[src/rtl/ovl_delta_pkg.sv]
// Shared types and arithmetic helpers for the multi-channel delta checker.
// Helpers take 32-bit operands so one definition serves any WIDTH up to 31.
package ovl_delta_pkg;

  typedef enum logic {
    IDLE  = 1'b0,
    ARMED = 1'b1
  } ch_state_e;

  localparam int unsigned ARG_W = 32;

  function automatic logic [ARG_W:0] delta_calc(
    input logic [ARG_W-1:0] value,
    input logic [ARG_W-1:0] prev,
    input int unsigned      width,
    input logic             wrap
  );
    logic [ARG_W:0] v;
    logic [ARG_W:0] p;
    logic [ARG_W:0] modulus;
    logic [ARG_W:0] d;
    v = {1'b0, value};
    p = {1'b0, prev};
    modulus = {{ARG_W{1'b0}}, 1'b1} << width;
    if (wrap) begin
      d = (v - p) & (modulus - 1'b1);
      if ((modulus - d) < d) d = modulus - d;
    end else begin
      d = (v >= p) ? (v - p) : (p - v);
    end
    return d;
  endfunction

  function automatic logic [ARG_W-1:0] sat_add(
    input logic [ARG_W-1:0] a,
    input logic [ARG_W-1:0] b,
    input int unsigned      width
  );
    logic [ARG_W:0] s;
    logic [ARG_W:0] lim;
    s   = {1'b0, a} + {1'b0, b};
    lim = ({{ARG_W{1'b0}}, 1'b1} << width) - 1'b1;
    return (s > lim) ? lim[ARG_W-1:0] : s[ARG_W-1:0];
  endfunction

endpackage

[src/rtl/ovl_delta_mc_if.sv]
// Monitor bundle: sampled stimulus in, checker status out.
interface ovl_delta_mc_if #(
  parameter int NUM_CH    = 4,
  parameter int WIDTH     = 4,
  parameter int CNT_WIDTH = 8,
  parameter int FCW       = 2
);
  logic                      enable;
  logic [NUM_CH*WIDTH-1:0]   test_expr;
  logic                      clear;
  logic [NUM_CH-1:0]         fire;
  logic                      fire_any;
  logic                      sticky_err;
  logic [CNT_WIDTH-1:0]      err_count;
  logic [FCW-1:0]            first_ch;
  logic [CNT_WIDTH-1:0]      cov_changes;

  modport master (
    output enable, test_expr, clear,
    input  fire, fire_any, sticky_err,
    input  err_count, first_ch, cov_changes
  );

  modport slave (
    input  enable, test_expr, clear,
    output fire, fire_any, sticky_err,
    output err_count, first_ch, cov_changes
  );
endinterface

[src/rtl/ovl_delta_ch.sv]
// One delta-checker channel: IDLE/ARMED tracking, prev register,
// combinational violation and legal-change flags for the current sample.
module ovl_delta_ch
  import ovl_delta_pkg::*;
#(
  parameter int WIDTH     = 4,
  parameter int MIN       = 2,
  parameter int MAX       = 4,
  parameter int WRAP_MODE = 0
) (
  input  logic             clock,
  input  logic             reset,
  input  logic             enable,
  input  logic [WIDTH-1:0] value,
  output logic             viol,
  output logic             legal
);

  ch_state_e        state;
  logic [WIDTH-1:0] prev;
  logic [ARG_W:0]   delta;
  logic             check;
  logic             nz;
  logic             oob;

  always_ff @(posedge clock or negedge reset) begin
    if (!reset) begin
      state <= IDLE;
      prev  <= '0;
    end else if (enable) begin
      state <= ARMED;
      prev  <= value;
    end else begin
      state <= IDLE;
    end
  end

  assign check = enable && (state == ARMED);
  assign delta = delta_calc(ARG_W'(value), ARG_W'(prev),
                            WIDTH, WRAP_MODE != 0);
  assign nz    = delta != '0;
  assign oob   = (delta < (ARG_W+1)'(MIN)) ||
                 (delta > (ARG_W+1)'(MAX));
  assign viol  = check && nz && oob;
  assign legal = check && nz && !oob;

endmodule

[src/rtl/ovl_delta_mc.sv]
// Multi-channel delta checker top: fire flags, counters, first-fail capture.
// Define OVL_DELTA_COVER_EN to build the legal-change coverage counter.
module ovl_delta_mc
  import ovl_delta_pkg::*;
#(
  parameter int NUM_CH    = 4,
  parameter int WIDTH     = 4,
  parameter int MIN       = 2,
  parameter int MAX       = 4,
  parameter int WRAP_MODE = 0,
  parameter int CNT_WIDTH = 8
) (
  input logic           clock,
  input logic           reset,
  ovl_delta_mc_if.slave mon
);

  localparam int FCW = (NUM_CH > 1) ? $clog2(NUM_CH) : 1;

  if (MIN < 1 || MIN > MAX || WIDTH < 1 || WIDTH > 31 ||
      64'(MAX) > ((64'd1 << WIDTH) - 64'd1)) begin : g_bad_param
    $error("ovl_delta_mc: illegal MIN/MAX/WIDTH combination");
  end

  logic [NUM_CH-1:0] viol;
  logic [NUM_CH-1:0] legal;
  logic [FCW-1:0]    low;
  logic [ARG_W-1:0]  nviol;

  for (genvar i = 0; i < NUM_CH; i++) begin : g_ch
    ovl_delta_ch #(
      .WIDTH     (WIDTH),
      .MIN       (MIN),
      .MAX       (MAX),
      .WRAP_MODE (WRAP_MODE)
    ) u_ch (
      .clock  (clock),
      .reset  (reset),
      .enable (mon.enable),
      .value  (mon.test_expr[i*WIDTH +: WIDTH]),
      .viol   (viol[i]),
      .legal  (legal[i])
    );
  end

  // Scan downward so the lowest failing index is the one left standing.
  always_comb begin
    low = '0;
    for (int i = NUM_CH - 1; i >= 0; i--) begin
      if (viol[i]) low = FCW'(i);
    end
  end

  assign nviol = ARG_W'($countones(viol));

  always_ff @(posedge clock or negedge reset) begin
    if (!reset) begin
      mon.fire       <= '0;
      mon.fire_any   <= 1'b0;
      mon.sticky_err <= 1'b0;
      mon.err_count  <= '0;
      mon.first_ch   <= '0;
    end else begin
      mon.fire     <= viol;
      mon.fire_any <= |viol;
      if (mon.clear) begin
        mon.sticky_err <= 1'b0;
        mon.err_count  <= '0;
        mon.first_ch   <= '0;
      end else if (|viol) begin
        mon.sticky_err <= 1'b1;
        mon.err_count  <= CNT_WIDTH'(sat_add(ARG_W'(mon.err_count),
                                             nviol, CNT_WIDTH));
        if (!mon.sticky_err) mon.first_ch <= low;
      end
    end
  end

`ifdef OVL_DELTA_COVER_EN
  logic [ARG_W-1:0] nlegal;
  assign nlegal = ARG_W'($countones(legal));

  always_ff @(posedge clock or negedge reset) begin
    if (!reset) begin
      mon.cov_changes <= '0;
    end else if (mon.clear) begin
      mon.cov_changes <= '0;
    end else begin
      mon.cov_changes <= CNT_WIDTH'(sat_add(ARG_W'(mon.cov_changes),
                                            nlegal, CNT_WIDTH));
    end
  end
`else
  logic cov_unused;
  assign cov_unused      = ^legal;
  assign mon.cov_changes = '0;
`endif

endmodule

[src/flat_wrapper.sv]
// flat-port wrapper written by rule: the top's interface ports become plain ports
module ovl_delta_mc_flat import ovl_delta_pkg::*;
#(
  parameter int NUM_CH    = 4,
  parameter int WIDTH     = 4,
  parameter int MIN       = 2,
  parameter int MAX       = 4,
  parameter int WRAP_MODE = 0,
  parameter int CNT_WIDTH = 8
)
  (clock, reset, mon_enable, mon_test_expr, mon_clear, mon_fire, mon_fire_any, mon_sticky_err, mon_err_count, mon_first_ch, mon_cov_changes);
  ovl_delta_mc_if #(.NUM_CH(NUM_CH), .WIDTH(WIDTH), .CNT_WIDTH(CNT_WIDTH), .FCW(2)) mon_i ();
  input logic clock;
  input logic reset;
  input wire logic [$bits(mon_i.enable)-1:0] mon_enable;
  input wire logic [$bits(mon_i.test_expr)-1:0] mon_test_expr;
  input wire logic [$bits(mon_i.clear)-1:0] mon_clear;
  output wire logic [$bits(mon_i.fire)-1:0] mon_fire;
  output wire logic [$bits(mon_i.fire_any)-1:0] mon_fire_any;
  output wire logic [$bits(mon_i.sticky_err)-1:0] mon_sticky_err;
  output wire logic [$bits(mon_i.err_count)-1:0] mon_err_count;
  output wire logic [$bits(mon_i.first_ch)-1:0] mon_first_ch;
  output wire logic [$bits(mon_i.cov_changes)-1:0] mon_cov_changes;
  assign mon_i.enable = mon_enable;
  assign mon_i.test_expr = mon_test_expr;
  assign mon_i.clear = mon_clear;
  assign mon_fire = mon_i.fire;
  assign mon_fire_any = mon_i.fire_any;
  assign mon_sticky_err = mon_i.sticky_err;
  assign mon_err_count = mon_i.err_count;
  assign mon_first_ch = mon_i.first_ch;
  assign mon_cov_changes = mon_i.cov_changes;
  ovl_delta_mc #(.NUM_CH(NUM_CH), .WIDTH(WIDTH), .MIN(MIN), .MAX(MAX), .WRAP_MODE(WRAP_MODE), .CNT_WIDTH(CNT_WIDTH)) u_core (.clock(clock), .reset(reset), .mon(mon_i));
endmodule
[config.mk]
export PLATFORM = asap7
export DESIGN_NAME = ovl_delta_mc_flat
export DESIGN_NICKNAME = d
export VERILOG_FILES = /design/src/rtl/ovl_delta_pkg.sv /design/src/rtl/ovl_delta_mc_if.sv /design/src/rtl/ovl_delta_ch.sv /design/src/rtl/ovl_delta_mc.sv /design/src/flat_wrapper.sv
export SDC_FILE = /design/constraint.sdc
export NUM_CORES = 1
export LEC_CHECK = 0
export ABC_AREA = 0
export BUFFER_PORTS_ARGS = -buffer_cell BUFx4_ASAP7_75t_R
export CAP_MARGIN = 5
export CORE_MARGIN = 2
export CORE_UTILIZATION = 59
export CORNER = BC
export CTS_CLUSTER_DIAMETER = 30
export CTS_CLUSTER_SIZE = 25
export DETAILED_ROUTE_END_ITERATION = 7
export PLACE_DENSITY = 0.82
export SYNTH_ARGS = -nofsm -noshare
export SYNTH_HDL_FRONTEND = slang
export SYNTH_SLANG_ARGS = --single-unit
[constraint.sdc]
# times in ps, capacitances in fF
create_clock -name clock -period 490 [get_ports clock]
set_input_delay 24.5 -clock clock [delete_from_list [all_inputs] [get_ports clock]]
set_output_delay 24.5 -clock clock [all_outputs]
set_load 5 [all_outputs]
==> reports/qor.txt <==
post-DP HPWL - 612 um
die area - 165 um2
Initial DRC Count - 87
crit path time final - 457 ps
largest net degree at the start of global routing - 34
most instantiated cells after synthesis - INVx1 (42), DFFASRHQNx1 (33), AO21x1 (28)
Root Driver - BUFx2
setup ws final - 32.8 ps
final setup TNS - 0 ps
dpl cell area - 50.1 um2
Crit Path Class - reg2reg
drt first pass iters - 3
CP Launch Type - flip-flop
dominant cell type by area after synthesis - DFFASRHQNx1
pre-CTS setup slack - 37.9 ps
RSZ-0062 raised after global routing - false
clk buf depth - 2
first-pass GRT wire length - 1330 um
Syn. warnings - 1
row cnt - 32
Finished Layout Cells - 471
Slew HR - 0.746
Nets - 431
M3 WL - 388 um
clk_skew - 2.73 ps
LEAKAGE - 27.9 nW
CTS tree - built
vias in the first global route - 2927
via/cell ratio - 6.69
area of the multi-input gates - 28.5 um2
Skew-Pair Late Insertion Delay - 38 ps
CP endpoint kind - flip-flop
Synth cell types - 49
die width - 12.9 um
via count - 3152
total gr overflow - 0
FILL cells - 423
worst slew pin tran - 81.4 ps
CTS Sinks - 33
synthesized area - 46.3 um2
Fin. Hold Viols - 0
max cap viols - 0
Antenna diodes - 0
Port Buffers - 35
TritonCTS Buffers - 5
#FFs+latches synth - 33
# Post-CTS Setup Buffers - 0
design area - 51.0 um2
status - complete, no violations
Avg WL per Cell - 1.65 um
pwr dens - 7070 nW/um2
M4 wire len - 61 um
Final period util - 0.933
routability cong. - 0.543
dominant cells by area after synthesis - DFFASRHQNx1 (27%), AO21x1 (5.3%), NAND2x1 (4.5%)
I/O pins - 44
overall routing resource usage - 0.0588
antenna-violating nets left - 0
Core Box Area - 76.0 um2
PostCTS Resize Cnt - 0
number of remaining DRC errors - 0
ys async rst share - 1.00
Routed M2 length - 300 um
Layout Utilization - 0.670
Area Overhead vs Synth - 10.2%
Max Fanout on Critical Path - 8
Pwr Total - 360 uW
Cells after DPL - 460
setup violators final - 0
share of cells above drive strength 1 - 0.354
fin. max-slew vios - 0
Fin Hold WS - 3.00 ps
Worst EP arrival - 493 ps
CP Data Required Time - 525 ps
Vert. Die Dim - 12.9 um
post-synthesis sequential area ratio - 0.270
Avg Inst Size Synth - 0.130 um2
maximum clock frequency - 2190 MHz
H-tree depth - 2
storage element area - 12.5 um2
VDD IR max - 0.00230 V
top-count cell post-synth - INVx1
Hold Crit Class - in2async
Synth top area share - 0.270
Primary FF master, synth - DFFASRHQNx1
starting density of the core - 0.608
Routed WL - 777 um
Clock transition at path regs - 25 ps
cells after synthesis - 357
[critical path, stage by stage (launching register included)]
cell and delay (ps):
DFFASRHQNx1 58, INVx1 19, FAx1 47, XNOR2x2 35
AO21x1 14, OA21x2 17, OA221x2 25, NOR3x1 11
AO211x2 29, XNOR2x1 22, XNOR2x2 30, NOR2x1 10
INVx1 10, FAx1 22, INVx1 12, MAJx2 25
OR3x1 24, OR2x2 18, OA211x2 21
[where the power goes]
| part | internal, mW | total, mW | leakage (nW) | switching [mW] |
|---|---|---|---|---|
| clock network | 0.0266 | 0.0630 | 0.462 | 0.0364 |
| registers | 0.0910 | 0.111 | 3.69 | 0.0196 |
| logic | 0.0922 | 0.187 | 23.7 | 0.0946 |
[state kept, by name, indices dropped and copies added, names as in the netlist]
| register | count |
|---|---|
| u_core.mon.fire_any | 1 |
| u_core.mon.first_ch | 2 |
| u_core.mon.err_count | 8 |
| u_core.mon.sticky_err | 1 |
| u_core.g_ch.u_ch.prev | 16 |
| u_core.mon.fire | 4 |
| u_core.g_ch.u_ch.state | 1 |
[cells in the final DEF (no fill, tap or decap), drive strengths merged, types with 4 or more instances in the layout]
cell type  instances
NOR3               4
OAI21              9
FA                 5
XNOR2             13
NOR2              19
OA211             13
AND3               5
MAJ                8
AO221              5
TIELO              8
AO21              28
INV               43
AND2              17
AOI21              8
BUF               45
TIEHI             33
AO211              4
OR2               13
NAND2             24
OR4                4
XOR2              11
DFFASRHQN         33
OR3               14
OA21              16
[logic make-up (layout without fill, tap and decap cells)]
kind of cell,after synthesis,in the layout,share of synthesized area
fa+ha+maj,13,13,0.0448
other cells,2,41,0.00189
xor+xnor,24,24,0.0851
simple gates,110,110,0.233
flops,33,33,0.270
buf+inv,77,88,0.112
compound gates,98,98,0.253
[final cells by class]
class,count,share of cell area
tie,41,0.0352
clock buffer,7,0.0120
inverter,42,0.0360
timing repair buffer,38,0.0744
multi-input combinational,245,0.559
sequential,33,0.245
clock inverter,1,0.00143
tap,64,0.0366
[timing repair]
item,CTS,global route
hold endpoints to repair,36,1
hold buffers,2,1
endpoints found under the setup margin,0,0
[path summary, 6_finish.rpt]
check                                            startpoint                     endpoint  slack, ps  cells after the start
worst max-delay path            u_core.g_ch[3].u_ch.prev[1]      u_core.mon.err_count[6]         33                     18
worst min-delay path                                  reset        u_core.mon.sticky_err          3                      2
worst max register to register  u_core.g_ch[3].u_ch.prev[1]      u_core.mon.err_count[6]         33                     18
worst min register to register        u_core.mon.sticky_err       u_core.mon.first_ch[0]         45                      1
max in group asynchronous                             reset  u_core.g_ch[2].u_ch.prev[1]        464                      2
min in group clock                               mon_enable    u_core.g_ch[0].u_ch.state          4                      1
[metal layers]
metal	vias to the layer above	track usage	share of wire
M5	0	0.0167	0.033
M3	127	0.119	0.50
M4	26	0.0204	0.079
M7	-	0	0
M2	1763	0.129	0.39
M1	1236	-	-
M6	0	0	0
Power figures use the tool's default switching activity.
